Note: the PDK is modified. The flow below ran on IHP SG13G2 with a modified .lib file, in which the cells' delays, pin capacitances and power were randomly rescaled. The results are therefore not those of the original IHP SG13G2. The other PDK files (.lef, .gds, wire RC) are unchanged.

$ cat src/rtl/pc_exc_unit.sv
// Program counter with overflow-trap handling: RUN / EXC / HALT control, EPC/Cause capture.
// Optional trap counter on ExcCount is built only when PC_EXC_COUNT_EN is defined.
module pc_exc_unit #(
    parameter int unsigned    WL         = 32,
    parameter logic [WL-1:0]  RESET_PC   = 32'h0000_0000,
    parameter logic [WL-1:0]  EXC_VECTOR = 32'h8000_0180
) (
    input  logic          CLK,
    input  logic          RST,
    input  logic          StallIn,
    input  logic [WL-1:0] PCPlus4,
    input  logic [WL-1:0] PCBranch,
    input  logic [WL-1:0] PCJump,
    input  logic          PCSrcBr,
    input  logic          Jump,
    input  logic          OVF_F,
    input  logic          OvfTrapEn,
    input  logic          ERet,
    output logic [WL-1:0] PC,
    output logic [WL-1:0] EPC,
    output logic [4:0]    Cause,
    output logic          Flush,
    output logic          InHandler,
    output logic          Halted,
    output logic [7:0]    ExcCount
);

    typedef enum logic [1:0] {
        ST_RUN  = 2'b00,
        ST_EXC  = 2'b01,
        ST_HALT = 2'b10
    } state_t;

    localparam logic [4:0]    CAUSE_OVF = 5'd12;
    localparam logic [WL-1:0] PC_STEP   = {{(WL-3){1'b0}}, 3'd4};

    state_t        state_q, state_d;
    logic [WL-1:0] pc_q, pc_d;
    logic [WL-1:0] epc_q, epc_d;
    logic [4:0]    cause_q, cause_d;
    logic          in_handler_q, halted_q;
    logic          t_s;
    logic [WL-1:0] seq_pc_s;

    assign t_s   = OVF_F & OvfTrapEn & ~StallIn & ~halted_q;
    assign Flush = t_s;

    // Ordinary next-PC selection when no trap or return is in effect.
    always_comb begin
        seq_pc_s = PCPlus4;
        if (Jump) begin
            seq_pc_s = PCJump;
        end else if (PCSrcBr) begin
            seq_pc_s = PCBranch;
        end else begin
            seq_pc_s = PCPlus4;
        end
    end

    // Next-state and register updates; a stall freezes everything.
    always_comb begin
        state_d = state_q;
        pc_d    = pc_q;
        epc_d   = epc_q;
        cause_d = cause_q;
        if (StallIn) begin
            state_d = state_q;
        end else begin
            case (state_q)
                ST_RUN: begin
                    if (t_s) begin
                        epc_d   = pc_q;
                        cause_d = CAUSE_OVF;
                        pc_d    = EXC_VECTOR;
                        state_d = ST_EXC;
                    end else begin
                        pc_d = seq_pc_s;
                    end
                end
                ST_EXC: begin
                    // Overflow inside the handler is unrecoverable: freeze in HALT.
                    if (t_s) begin
                        state_d = ST_HALT;
                    end else if (ERet) begin
                        pc_d    = epc_q + PC_STEP;
                        state_d = ST_RUN;
                    end else begin
                        pc_d = seq_pc_s;
                    end
                end
                ST_HALT: begin
                    state_d = ST_HALT;
                end
                default: begin
                    state_d = ST_RUN;
                end
            endcase
        end
    end

    // Architectural registers and status flags.
    always_ff @(posedge CLK) begin
        if (RST) begin
            state_q      <= ST_RUN;
            pc_q         <= RESET_PC;
            epc_q        <= '0;
            cause_q      <= 5'd0;
            in_handler_q <= 1'b0;
            halted_q     <= 1'b0;
        end else begin
            state_q      <= state_d;
            pc_q         <= pc_d;
            epc_q        <= epc_d;
            cause_q      <= cause_d;
            in_handler_q <= (state_d == ST_EXC);
            halted_q     <= (state_d == ST_HALT);
        end
    end

`ifdef PC_EXC_COUNT_EN
    logic [7:0] exc_cnt_q, exc_cnt_d;
    logic       cnt_inc_s;

    assign cnt_inc_s = (state_q == ST_RUN) & t_s;

    // Saturating count of RUN->EXC entries; double faults never count.
    always_comb begin
        exc_cnt_d = exc_cnt_q;
        if (cnt_inc_s && (exc_cnt_q != 8'hFF)) begin
            exc_cnt_d = exc_cnt_q + 8'd1;
        end else begin
            exc_cnt_d = exc_cnt_q;
        end
    end

    // Trap counter register.
    always_ff @(posedge CLK) begin
        if (RST) begin
            exc_cnt_q <= 8'h00;
        end else begin
            exc_cnt_q <= exc_cnt_d;
        end
    end

    assign ExcCount = exc_cnt_q;
`else
    assign ExcCount = 8'h00;
`endif

    assign PC        = pc_q;
    assign EPC       = epc_q;
    assign Cause     = cause_q;
    assign InHandler = in_handler_q;
    assign Halted    = halted_q;

endmodule

$ cat config.mk
export PLATFORM = ihp-sg13g2
export DESIGN_NAME = pc_exc_unit
export DESIGN_NICKNAME = d
export VERILOG_FILES = /design/src/rtl/pc_exc_unit.sv
export SDC_FILE = /design/constraint.sdc
export NUM_CORES = 1
export LEC_CHECK = 0
export BUFFER_PORTS_ARGS = -buffer_cell sg13g2_buf_2
export CELL_PAD_IN_SITES_DETAIL_PLACEMENT = 1
export CELL_PAD_IN_SITES_GLOBAL_PLACEMENT = 1
export CORE_UTILIZATION = 35
export CTS_CLUSTER_SIZE = 4
export DETAILED_ROUTE_END_ITERATION = 10
export GPL_ROUTABILITY_DRIVEN = 0
export GPL_TIMING_DRIVEN = 0
export LIB_FILES = /design/modified/sg13g2_stdcell_typ_1p20V_25C.lib
export PLACE_DENSITY = 0.8
export SLEW_MARGIN = 15
export SYNTH_ARGS = -nofsm -noshare
export SYNTH_HDL_FRONTEND = slang
export SYNTH_SLANG_ARGS = --single-unit
$ cat constraint.sdc
create_clock -name CLK -period 1.4 [get_ports CLK]
set_input_delay 0.28 -clock CLK [delete_from_list [all_inputs] [get_ports CLK]]
set_output_delay 0.28 -clock CLK [all_outputs]
set_load 0.05 [all_outputs]
$ cat ihp-sg13g2_excerpts/config.mk
# From ihp-sg13g2/config.mk (excerpt)
# The design's config.mk overrides what is set with ?=.
export DONT_USE_CELLS += \
sg13g2_lgcp_1 \
sg13g2_sighold \
sg13g2_slgcp_1 \
sg13g2_dfrbp_2
export CORE_MARGIN ?= 17.5
export PLACE_DENSITY ?= 0.65
export MIN_ROUTING_LAYER    ?= Metal2
export MAX_ROUTING_LAYER    ?= Metal5
$ cat ihp-sg13g2_excerpts/tech.lef
# From ihp-sg13g2/lef/sg13g2_tech.lef (excerpt)
LAYER Metal2
  TYPE ROUTING ;
  DIRECTION VERTICAL ;
  PITCH 0.48 ;
  WIDTH 0.20 ;
END Metal2
LAYER Metal3
  TYPE ROUTING ;
  DIRECTION HORIZONTAL ;
  PITCH 0.42 ;
  WIDTH 0.20 ;
END Metal3
LAYER Metal4
  TYPE ROUTING ;
  DIRECTION VERTICAL ;
  PITCH 0.48 ;
  WIDTH 0.20 ;
END Metal4
LAYER Metal5
  TYPE ROUTING ;
  DIRECTION HORIZONTAL ;
  PITCH 0.42 ;
  WIDTH 0.20 ;
END Metal5
# From ihp-sg13g2/lef/sg13g2_stdcell.lef (excerpt)
SITE CoreSite
  CLASS CORE ;
  SIZE 0.48 BY 3.78 ;
END CoreSite
$ cat ihp-sg13g2_excerpts/setRC.tcl
# From ihp-sg13g2/setRC.tcl (excerpt)
# Resistance in kohm and capacitance in pF, per um of wire. Final timing uses extracted values instead.
set_layer_rc -layer Metal2 -resistance 2.53519E-03 -capacitance 1.69121E-04
set_layer_rc -layer Metal3 -resistance 1.54329E-03 -capacitance 1.82832E-04
set_layer_rc -layer Metal4 -resistance 6.31424E-04 -capacitance 1.66454E-04
set_layer_rc -layer Metal5 -resistance 6.84051E-04 -capacitance 8.57431E-05
set_wire_rc -signal -resistance 2.07259E-03 -capacitance 1.73072E-04
set_wire_rc -clock -resistance 2.48603E-03 -capacitance 1.44812E-04
$ cat ihp-sg13g2_excerpts/modified/cells.lib
/* modified .lib (not the original values) */
/* An excerpt, not the whole library; the values are the modified ones that the flow read. It holds,
   for a selection of cell families, the type with the most instances after synthesis (run 1). It
   also covers part of the worst setup path after layout (run 1). Some of that path's arcs have
   their delay table, with only the index points near the path's slews and loads. Where several
   tables fit an arc's edges, the slowest sets its delay; tables that set no delay on this path are
   left out. The other tables are samples, cut to their first index points. Everything else is left
   out. */
/* /design/modified/sg13g2_stdcell_typ_1p20V_25C.lib (modified) */
library (sg13g2_stdcell_typ_1p20V_25C) {
  delay_model : table_lookup;
  capacitive_load_unit (1,pf);
  leakage_power_unit : "1pW";
  time_unit : "1ns";
  voltage_unit : "1V";
  nom_voltage : 1.2;
  power_lut_template (POWER_7x7ds1) {
    variable_1 : input_transition_time;
    variable_2 : total_output_net_capacitance;
  }
  lu_table_template (TIMING_DELAY_7x7ds1) {
    variable_1 : input_net_transition;
    variable_2 : total_output_net_capacitance;
  }
  power_lut_template (passive_POWER_7x1ds1) {
    variable_1 : input_transition_time;
  }
  cell (sg13g2_a21o_1) {
    area : 12.7008;
    pin (X) {
      direction : "output";
      function : "((A1*A2)+B1)";
      timing () {
        related_pin : "B1";
        timing_sense : positive_unate;
        timing_type : combinational;
        when : "(A1 * !A2)";
        cell_fall (TIMING_DELAY_7x7ds1) {
          index_1 ("0.0186, 0.0966, 0.174");
          index_2 ("0.001, 0.0234, 0.039");
          values ( \
            "0.0522813, 0.0897567, 0.110607", \
            "0.071079, 0.10877, 0.129805", \
            "0.0847716, 0.123344, 0.14449" \
          );
        }
      }
    }
    pin (A1) {
      direction : "input";
      capacitance : 0.00288063;
    }
    pin (A2) {
      direction : "input";
      capacitance : 0.00297578;
    }
    pin (B1) {
      direction : "input";
      capacitance : 0.00278953;
    }
  }
  cell (sg13g2_a21oi_1) {
    area : 9.072;
    cell_leakage_power : 125.925;
    pin (Y) {
      direction : "output";
      function : "!((A1*A2)+B1)";
      internal_power () {
        related_pin : "B1";
        rise_power (POWER_7x7ds1) {
          index_1 ("0.0186, 0.0966");
          index_2 ("0.001, 0.0234");
          values ( \
            "0.00224888, 0.00269757", \
            "0.00218927, 0.00244801" \
          );
        }
      }
    }
    pin (A1) {
      direction : "input";
      capacitance : 0.00319476;
    }
    pin (A2) {
      direction : "input";
      capacitance : 0.00323246;
    }
    pin (B1) {
      direction : "input";
      capacitance : 0.00305099;
    }
  }
  cell (sg13g2_and2_1) {
    area : 9.072;
    cell_leakage_power : 101.831;
    pin (X) {
      direction : "output";
      function : "(A*B)";
      timing () {
        related_pin : "A";
        timing_sense : positive_unate;
        timing_type : combinational;
        cell_rise (TIMING_DELAY_7x7ds1) {
          index_1 ("0.0186, 0.0966");
          index_2 ("0.001, 0.0234");
          values ( \
            "0.0477342, 0.097259", \
            "0.0709108, 0.121136" \
          );
        }
      }
    }
    pin (A) {
      direction : "input";
      capacitance : 0.00272054;
    }
    pin (B) {
      direction : "input";
      capacitance : 0.00271365;
    }
  }
  cell (sg13g2_buf_1) {
    area : 7.2576;
    cell_leakage_power : 70.6029;
    pin (X) {
      direction : "output";
      function : "A";
      timing () {
        related_pin : "A";
        timing_sense : positive_unate;
        timing_type : combinational;
        cell_fall (TIMING_DELAY_7x7ds1) {
          index_1 ("0.0186, 0.0966");
          index_2 ("0.039, 0.0648");
          values ( \
            "0.0813812, 0.114096", \
            "0.100938, 0.133679" \
          );
        }
      }
    }
    pin (A) {
      direction : "input";
      capacitance : 0.00235393;
    }
  }
  cell (sg13g2_dfrbpq_1) {
    area : 48.9888;
    cell_leakage_power : 668.776;
    pin (Q) {
      direction : "output";
      function : "IQ";
      timing () {
        related_pin : "CLK";
        timing_sense : non_unate;
        timing_type : rising_edge;
        cell_rise (TIMING_DELAY_7x7ds1) {
          index_1 ("0.0186, 0.0966, 0.174");
          index_2 ("0.001, 0.0234");
          values ( \
            "0.131302, 0.186107", \
            "0.162862, 0.21815", \
            "0.184424, 0.23961" \
          );
        }
      }
    }
    pin (CLK) {
      direction : "input";
      capacitance : 0.00290816;
      internal_power () {
        rise_power (passive_POWER_7x1ds1) {
          index_1 ("0.0186, 0.0966, 0.174");
          values ( \
            "0.00927931, 0.00895482, 0.008977" \
          );
        }
      }
    }
    pin (D) {
      direction : "input";
      capacitance : 0.0014906;
    }
    pin (RESET_B) {
      direction : "input";
      capacitance : 0.00534099;
    }
    ff (IQ,IQN) {
      clear : "RESET_B'";
      clocked_on : "CLK";
      next_state : "D";
    }
  }
  cell (sg13g2_inv_1) {
    area : 5.4432;
    cell_leakage_power : 63.6332;
    pin (Y) {
      direction : "output";
      function : "!(A)";
      timing () {
        related_pin : "A";
        timing_sense : negative_unate;
        timing_type : combinational;
        cell_rise (TIMING_DELAY_7x7ds1) {
          index_1 ("0.0186, 0.0966");
          index_2 ("0.001, 0.0234, 0.039");
          values ( \
            "0.0211816, 0.0874438, 0.131981", \
            "0.0410284, 0.1312, 0.177512" \
          );
        }
      }
    }
    pin (A) {
      direction : "input";
      capacitance : 0.00341227;
    }
  }
  cell (sg13g2_mux2_1) {
    area : 18.144;
    cell_leakage_power : 169.974;
    pin (X) {
      direction : "output";
      function : "(!S*A0)+(S*A1)";
      timing () {
        related_pin : "S";
        timing_sense : positive_unate;
        timing_type : combinational;
        when : "(!A0 * A1)";
        cell_fall (TIMING_DELAY_7x7ds1) {
          index_1 ("0.0186, 0.0966, 0.174");
          index_2 ("0.001, 0.0234");
          values ( \
            "0.108231, 0.174103", \
            "0.13872, 0.20482", \
            "0.160688, 0.228133" \
          );
        }
      }
    }
    pin (A0) {
      direction : "input";
      capacitance : 0.00316983;
    }
    pin (A1) {
      direction : "input";
      capacitance : 0.00328846;
    }
    pin (S) {
      direction : "input";
      capacitance : 0.00575735;
    }
  }
  cell (sg13g2_nand2_1) {
    area : 7.2576;
    cell_leakage_power : 60.1217;
    pin (Y) {
      direction : "output";
      function : "!(A*B)";
      internal_power () {
        related_pin : "B";
        rise_power (POWER_7x7ds1) {
          index_1 ("0.0186, 0.0966, 0.174");
          index_2 ("0.001, 0.0234, 0.039");
          values ( \
            "0.00224424, 0.00241398, 0.00238558", \
            "0.00206872, 0.00225736, 0.00226334", \
            "0.00220257, 0.00218641, 0.00222911" \
          );
        }
      }
    }
    pin (A) {
      direction : "input";
      capacitance : 0.00369399;
    }
    pin (B) {
      direction : "input";
      capacitance : 0.00381199;
    }
  }
  cell (sg13g2_nand3_1) {
    area : 9.072;
    pin (Y) {
      direction : "output";
      function : "!(A*B*C)";
      timing () {
        related_pin : "A";
        timing_sense : negative_unate;
        timing_type : combinational;
        cell_fall (TIMING_DELAY_7x7ds1) {
          index_1 ("0.3294, 0.6408, 1.263");
          index_2 ("0.001, 0.0234, 0.039");
          values ( \
            "0.0886797, 0.25519, 0.341222", \
            "0.115495, 0.329385, 0.432355", \
            "0.15387, 0.436169, 0.567707" \
          );
        }
      }
    }
    pin (A) {
      direction : "input";
      capacitance : 0.00368611;
    }
    pin (B) {
      direction : "input";
      capacitance : 0.00385215;
    }
    pin (C) {
      direction : "input";
      capacitance : 0.00381334;
    }
  }
  cell (sg13g2_nand4_1) {
    area : 10.8864;
    pin (Y) {
      direction : "output";
      function : "!(A*B*C*D)";
      timing () {
        related_pin : "A";
        timing_sense : negative_unate;
        timing_type : combinational;
        cell_fall (TIMING_DELAY_7x7ds1) {
          index_1 ("0.0186, 0.0966");
          index_2 ("0.001, 0.0234");
          values ( \
            "0.0468566, 0.193692", \
            "0.0682927, 0.220991" \
          );
        }
      }
    }
    pin (A) {
      direction : "input";
      capacitance : 0.00367492;
    }
    pin (B) {
      direction : "input";
      capacitance : 0.00385324;
    }
    pin (C) {
      direction : "input";
      capacitance : 0.00387721;
    }
    pin (D) {
      direction : "input";
      capacitance : 0.00383916;
    }
  }
  cell (sg13g2_nor2b_1) {
    area : 9.072;
    cell_leakage_power : 87.2729;
    pin (Y) {
      direction : "output";
      function : "!(A+!B_N)";
    }
    pin (A) {
      direction : "input";
      capacitance : 0.0026896;
    }
    pin (B_N) {
      direction : "input";
      capacitance : 0.00208466;
    }
  }
  cell (sg13g2_nor3_1) {
    area : 9.072;
    pin (Y) {
      direction : "output";
      function : "!(A+B+C)";
      timing () {
        related_pin : "B";
        timing_sense : negative_unate;
        timing_type : combinational;
        cell_rise (TIMING_DELAY_7x7ds1) {
          index_1 ("0.0186, 0.0966");
          index_2 ("0.001, 0.0234, 0.039, 0.0648");
          values ( \
            "0.0599162, 0.226939, 0.34182, 0.531001", \
            "0.0810456, 0.251071, 0.366262, 0.556046" \
          );
        }
      }
    }
    pin (A) {
      direction : "input";
      capacitance : 0.0027701;
    }
    pin (B) {
      direction : "input";
      capacitance : 0.00278048;
    }
    pin (C) {
      direction : "input";
      capacitance : 0.00266686;
    }
  }
  cell (sg13g2_o21ai_1) {
    area : 9.072;
    cell_leakage_power : 106.378;
    pin (Y) {
      direction : "output";
      function : "!((A1+A2)*B1)";
      timing () {
        related_pin : "A1";
        timing_sense : negative_unate;
        timing_type : combinational;
        cell_rise (TIMING_DELAY_7x7ds1) {
          index_1 ("0.0186, 0.0966, 0.174");
          index_2 ("0.001, 0.0234, 0.039");
          values ( \
            "0.0574837, 0.192319, 0.284646", \
            "0.0819995, 0.220188, 0.312758", \
            "0.0979402, 0.244038, 0.336947" \
          );
        }
      }
    }
    pin (A1) {
      direction : "input";
      capacitance : 0.00354013;
    }
    pin (A2) {
      direction : "input";
      capacitance : 0.00350763;
    }
    pin (B1) {
      direction : "input";
      capacitance : 0.00337011;
    }
  }
  cell (sg13g2_or2_1) {
    area : 9.072;
    cell_leakage_power : 113.746;
    pin (X) {
      direction : "output";
      function : "(A+B)";
      timing () {
        related_pin : "A";
        timing_sense : positive_unate;
        timing_type : combinational;
        cell_rise (TIMING_DELAY_7x7ds1) {
          index_1 ("0.0186, 0.0966");
          index_2 ("0.001, 0.0234, 0.039");
          values ( \
            "0.0360747, 0.0782982, 0.106095", \
            "0.0598595, 0.102418, 0.130249" \
          );
        }
      }
    }
    pin (A) {
      direction : "input";
      capacitance : 0.0029625;
    }
    pin (B) {
      direction : "input";
      capacitance : 0.00275654;
    }
  }
  cell (sg13g2_tiehi) {
    area : 7.2576;
    cell_leakage_power : 74.9053;
    pin (L_HI) {
      direction : "output";
      function : "1";
    }
  }
  cell (sg13g2_xnor2_1) {
    area : 14.5152;
    cell_leakage_power : 186.976;
    pin (Y) {
      direction : "output";
      function : "!(A^B)";
      timing () {
        related_pin : "A";
        timing_sense : non_unate;
        timing_type : combinational;
        cell_rise (TIMING_DELAY_7x7ds1) {
          index_1 ("0.0186, 0.0966, 0.174");
          index_2 ("0.001, 0.0234, 0.039");
          values ( \
            "0.0440608, 0.150996, 0.223841", \
            "0.0663696, 0.177052, 0.250192", \
            "0.0802282, 0.199557, 0.273329" \
          );
        }
      }
    }
    pin (A) {
      direction : "input";
      capacitance : 0.00652128;
    }
    pin (B) {
      direction : "input";
      capacitance : 0.00590244;
    }
  }
}
# results with the modified .lib
=== Cells and area after synthesis (run 1), for the excerpt's cell types ===
{| class="wikitable"
|+ Instances and area
! cell type !! count !! area of all instances (um^2)
|-
| nand2_1 || 110 || 798.3
|-
| a21oi_1 || 85 || 771.1
|-
| dfrbpq_1 || 69 || 3,380.2
|-
| buf_1 || 66 || 479.0
|-
| o21ai_1 || 47 || 426.4
|-
| nor2b_1 || 31 || 281.2
|-
| nor3_1 || 20 || 181.4
|-
| nand3_1 || 17 || 154.2
|-
| mux2_1 || 14 || 254.0
|-
| inv_1 || 14 || 76.2
|-
| nand4_1 || 13 || 141.5
|-
| and2_1 || 13 || 117.9
|-
| or2_1 || 8 || 72.6
|-
| xnor2_1 || 7 || 101.6
|-
| a21o_1 || 4 || 50.8
|-
| tiehi || 1 || 7.3
|-
| other types (14) || 93 || 1,003.2
|-
| total || 612 || 8,297.1
|}

=== Slew, load and delay along the final worst setup path (run 1) ===
With extracted wires. A load is pins plus wire; the timer also models wire resistance, so a delay can differ from the table's value at that load.

* Kind: reg2reg
* Clock arrival at the launching flip-flop: 0.1572 ns

{| class="wikitable"
|+ Arcs
! cell type !! timing arc !! transitions !! input wire delay (ns) !! input transition (ns) !! output load (pF) !! cell delay (ns) !! output arrival (ns)
|-
| dfrbpq_1 || CLK -> Q || rise -> rise || 0.0000 || 0.0143 || 0.0074 || 0.1453 || 0.3025
|-
| buf_1 || A -> X || rise -> rise || 0.0000 || 0.0339 || 0.0401 || 0.0957 || 0.3982
|-
| nand4_1 || A -> Y || rise -> fall || 0.0004 || 0.0960 || 0.0046 || 0.0927 || 0.4914
|-
| buf_2 || A -> X || fall -> fall || 0.0000 || 0.0786 || 0.0101 || 0.0578 || 0.5492
|-
| buf_1 || A -> X || fall -> fall || 0.0001 || 0.0170 || 0.0531 || 0.0979 || 0.6472
|-
| nor3_1 || B -> Y || fall -> rise || 0.0014 || 0.0961 || 0.0354 || 0.3390 || 0.9876
|-
| nand3_1 || A -> Y || rise -> fall || 0.0008 || 0.3880 || 0.0064 || 0.1356 || 1.1240
|-
| mux2_1 || S -> X || fall -> fall || 0.0001 || 0.1059 || 0.0046 || 0.1519 || 1.2759
|-
| a21o_1 || B1 -> X || fall -> fall || 0.0001 || 0.0388 || 0.0040 || 0.0621 || 1.3381
|}

* Arrival: 1.3382 ns
* Required time: 1.4590 ns
* Slack: 0.1208 ns

# results with the modified .lib
==> results of run 1 <==
## power breakdown
group,switching [mW],internal [mW],total [mW]
Clock,0.765,1.88,2.65
Sequential,0.0559,2.35,2.40
Combinational,0.543,0.303,0.847
Total,1.36,4.53,5.90
## cells in the mapped netlist, drive strengths merged, types with 7 or more instances
| library cell | number |
|---|---|
| a21oi | 85 |
| a221oi | 19 |
| and2 | 13 |
| buf | 70 |
| dfrbpq | 69 |
| inv | 14 |
| mux2 | 14 |
| nand2 | 110 |
| nand2b | 10 |
| nand3 | 17 |
| nand4 | 13 |
| nor2 | 28 |
| nor2b | 31 |
| nor3 | 20 |
| nor4 | 11 |
| o21ai | 47 |
| or2 | 8 |
| xnor2 | 7 |
## sequential cells by signal (all words and copies together) (netlist names)
name	flops
state_q	2
PC	32
InHandler	1
Cause	1
EPC	32
Halted	1
## layer usage
metal,vias up,wire [um]
Metal1,2717,-
Metal2,2445,14900
Metal3,121,12500
Metal4,4,1090
Metal5,-,31
## worst max-delay path: stages, from the launching register on
cell and delay [ps]:
dfrbpq_1 150, buf_1 100, nand4_1 90, buf_2 60, buf_1 100, nor3_1 340, nand3_1 140, mux2_1 150
a21o_1 60
## worst max path at each step
stage | startpoint | slack [ps] | to | cells after the start
4_1_cts | EPC[2] | 50 | PC[23] | 10
5_1_grt | EPC[2] | 5 | PC[29] | 8
2_1_floorplan | EPC[13] | 250 | PC[23] | 6
3_5_place_dp | OvfTrapEn | -8 | EPC[1] | 9
3_3_place_gp | OvfTrapEn | 50 | EPC[1] | 8
6_report | EPC[2] | 120 | PC[29] | 8
## through the flow
step | hold slack (ps) | TNS (ps) | std cells | utilization | power, mW
2_1_floorplan | 278 | 0 | 690 | - | 2.91
4_1_cts | 235 | 0 | 932 | 0.498 | 5.91
3_3_place_gp | 234 | 0 | 860 | 0.448 | 3.20
5_1_grt | 245 | 0 | 934 | 0.499 | 6.09
6_report | 240 | 0 | 934 | 0.499 | 5.90
3_5_place_dp | 236 | -15.5 | 904 | 0.462 | 3.25
## final cells by class
| type | count | area, um2 | share of cell area |
|---|---|---|---|
| tie | 80 | 581 | 0.0501 |
| timing repair buffer | 216 | 1880 | 0.162 |
| sequential | 69 | 3380 | 0.292 |
| buffer | 70 | 515 | 0.0445 |
| clock buffer | 28 | 849 | 0.0733 |
| multi-input combinational | 457 | 4310 | 0.372 |
| inverter | 14 | 76.2 | 0.00657 |
## kinds of logic (layout without fill, tap and decap cells)
kind of cell,Yosys count,in the layout,share of synthesized area
AND/OR/NAND/NOR,271,271,0.278
AO/OA/AOI/OAI,160,160,0.190
buffers and inverters,84,328,0.0713
flip-flops,69,69,0.407
multiplexers,14,14,0.0306
XOR/XNOR,12,12,0.0210
other,2,80,0.00175
==> results.toml, run 1 <==
[clocking]
cts_buffer_depth = 2
cts_sinks = 69
cts_tree = "done"
path_clk_slew_ps = 10
clock_latency_ps = 160
cts_hold_buffers = 0
htree_levels = 4
root_buffer = "buf_8"
cts_setup_buffers = 0
cts_resized = 0
cts-buffers-inserted = 17

[setup_path]
start_kind = "flop"
r2r_slack_ps = 120
rr_endpoint = "PC[29]"
worst_r2r_path_depth = 8
rr_startpoint = "EPC[2]"
cp.required_ps = 1460
crit_arrival_ps = 1340
crit_fanout = 8
path_class = "flop to flop"
cp-end-kind = "flop"

[global_routing]
grt_max_degree = 17
antenna_found_initial = 0
metal2_usage = 0.266
grt_use_total = 0.106
grt_pass1_vias = 5512
grt-busiest-layer = "Metal2"
metal3_usage = 0.165
gr-usage-metal4 = 0.00475
grt_pass1_wl_mm = 41.7
overflow = 0

[floorplan]
io_pins = 184
nWellTaps = 0
start_util = 0.357
die_h_um = 189
row_count = 40
dieArea_um2 = 35700
fp.dieW_um = 189
coreArea_um2 = 23200

[sta]
min_period_over_period = 0.914
finalWorstSetupSlack_ps = 121
period_minus_slack_ps = 1280
setup_viol = 0
finalHoldViolations = 0
fmax_mhz = 782
slew_violations = 0
rsz0062_at_grt = "no"
finalClockSkew_ps = 3.53
drv_fanout = 1
worst_pin_slew_ps = 389
slew-limit-headroom = 0.845

[route]
num_vias = 5287
wl_per_cell_um = 30.5
drtPass1Iterations = 5
viasPerCell = 5.66
wirelength_mm = 28.5
drt_iter0_markers = 366
postRouteAntennaNets = 0
drc_errors = 0

[logic_synthesis]
synth_ff_type = "dfrbpq_1"
synth_area_leader_cell = "dfrbpq_1"
synth.top_cell.area_share = 0.407
yosysSeqAreaShare = 0.407
syn_avg_cell_area_um2 = 13.6
syn_inst = 612
synthDistinctLibCells = 30
yosysWarnings = 1
ys_ff_latch = 69
synth_area_leaders = "dfrbpq_1 (41%), nand2_1 (9.6%), a21oi_1 (9.3%), buf_1 (5.8%), o21ai_1 (5.1%)"
synth_area_um2 = 8300

[hold_path]
holdPathStages = 2
min_from = "PC[9]"
whs_endpoint = "EPC[9]"
hp-class = "flop to flop"

[layout]
nFillCells = 1762
fin_area_um2 = 11600
antenna_cells = 0
drive_gt1_frac = 0.218
mostFrequentLayoutCells = "buf_2 (186), buf_1 (111), nand2_1 (110), a21oi_1 (85)"
layout.nets = 1029
syn2layout_area_growth_pct = 39.7
mostFrequentLayoutCell = "buf_2"

[placement]
pre_cts_ws_ps = -7.92
dp_hpwl_mm = 23.4
port_buffers = 170
placed_area_um2 = 10700

[outcome]
violations = "fanout limit"
status = "finished, violations left"

[power]
ir_worst_vdd_uv = 17400
p_leak_nw = 826
powerDensity_nw_per_um2 = 509

[flow_run]
drv_cap = 0
No activity file was read; power rests on OpenSTA's default activity.
==> inputs of run 2 (changes only) <==
CORE_UTILIZATION = 39   (was 35)
PLACE_DENSITY = 0.87   (was 0.8)
# results with the modified .lib
==> run 2 against run 1 <==
Combinational power grew 2%. The flow still finishes with violations (fanout limit). Hold slack about the same. Clock power about the same. Cell count stayed put. Core utilization up 5.6 points. Die area down 8.4%. Critical endpoint is now PC[17]. Wire length grew 5.4%. Highest routed layer unchanged. Maximum frequency increased by 1.1%. Critical path type unchanged. Non-clock buffer count stayed put. Via count increased by 6.4%. Sequential share of layout area about the same. Largest power group unchanged. Global-route usage increased by 1.5 points.
==> results.toml, run 2 (synthesis gave the netlist of run 1 again) <==
[global_routing]
grt_max_degree = 17
grt_pass1_vias = 5649
overflow = 0
grt_pass1_wl_mm = 44.0
antenna_found_initial = 0
grt_use_total = 0.121

[placement]
dp_hpwl_mm = 24.4
placed_area_um2 = 10700
port_buffers = 170

[floorplan]
io_pins = 184
dieArea_um2 = 32700
die_h_um = 181
coreArea_um2 = 20900
nWellTaps = 0
row_count = 38
start_util = 0.397
fp.dieW_um = 181

[setup_path]
cp.required_ps = 1450
start_kind = "flop"
crit_fanout = 8
critPathBufInv = 7
path_class = "flop to flop"
rr_startpoint = "state_q[0]"
cpMaxStageDelayCell = "nor2b_1"
cp-end-kind = "flop"
crit_arrival_ps = 1310
crit_path_frequent_cell = "buf_1"
max_stage_delay_ps = 150
crit_family = "buffers and inverters"
setup.worst_path.start = "state_q[0]"
crit_chain = "buf_1, buf_1, nor2b_1, and2_1, buf_1, buf_1, buf_1, buf_1, buf_1, a221oi_1, nor3_1"

[outcome]
status = "finished, violations left"
violations = "fanout limit"

[layout]
layout.nets = 1029
mostFrequentLayoutCell = "buf_2"
drive_gt1_frac = 0.221
finish.utilization = 0.555
mostFrequentLayoutCells = "buf_2 (187), buf_1 (110), nand2_1 (110), a21oi_1 (85)"
antenna_cells = 0
fin_area_um2 = 11600
syn2layout_area_growth_pct = 39.8

[hold_path]
hp-class = "flop to flop"
min_from = "PC[1]"

[clocking]
root_buffer = "buf_8"
cts_tree = "done"
htree_levels = 4
cts_hold_buffers = 0
cts-buffers-inserted = 17
cts_buffer_depth = 2
path_clk_slew_ps = 10
clock_latency_ps = 160
cts_sinks = 69

[route]
num_vias = 5628
postRouteAntennaNets = 0
drtPass1Iterations = 5
viasPerCell = 6.03
wl_metal3_mm = 12.5
wl_metal4_mm = 1.77
drt-metal2-wl_mm = 15.7
wirelength_mm = 30.0
drc_errors = 0
wl_per_cell_um = 32.1
drt_iter0_markers = 454

[sta]
finalHoldViolations = 0
min_period_over_period = 0.904
period_minus_slack_ps = 1270
worst_pin_slew_ps = 285
fmax_mhz = 790
finalClockSkew_ps = 8.99
slew_violations = 0
timing.hold.ws_ps = 240
slew-limit-headroom = 0.887
drv_fanout = 1
setup_viol = 0

[power]
p_leak_nw = 630
ir_worst_vdd_uv = 16100
powerDensity_nw_per_um2 = 511

[flow_run]
drv_cap = 0
run 2: cell type report:
class | count | area [um2]
Buffer | 70 | 515
Clock buffer | 28 | 849
Fill cell | 1568 | 9290
Inverter | 14 | 76.2
Multi-Input combinational cell | 457 | 4320
Sequential cell | 69 | 3380
Tie cell | 80 | 581
Timing Repair Buffer | 216 | 1880
run 2: repair_timing:
item,in CTS,in global routing
pin swaps,1,2
setup endpoints to repair,1,6
resized for setup,0,2
setup buffers,0,2
run 2: worst paths after layout:
path / end / slack (ps) / cells after the start
max reg2reg: PC[17] / 130 / 11
max: PC[17] / 130 / 11
min reg2reg: EPC[1] / 240 / 2
min: EPC[1] / 240 / 2
run 2: through the flow:
step	TNS [ps]	total power [mW]	setup slack [ps]	cells
3_5_place_dp	-132	3.25	-34.2	904
3_3_place_gp	0	3.19	78.1	860
2_1_floorplan	0	2.91	247	690
4_1_cts	0	5.94	13.6	932
6_report	0	5.93	134	934
5_1_grt	-0.0735	6.11	-0.0735	934
run 2: metal layers:
layer   part of all wire  GRT usage
Metal5           0.00040          0
Metal4             0.059    0.00971
Metal3              0.42      0.176
Metal2              0.52      0.316
run 2: worst min-delay path, stage by stage, from the launching register on:
cell and delay (ps):
dfrbpq_1 150, nand2_1 30, a21oi_1 30
run 2: report_power, final:
group	switching, mW	internal, mW	total [mW]
registers	0.0590	2.35	2.41
logic	0.558	0.304	0.862
clock network	0.781	1.88	2.66
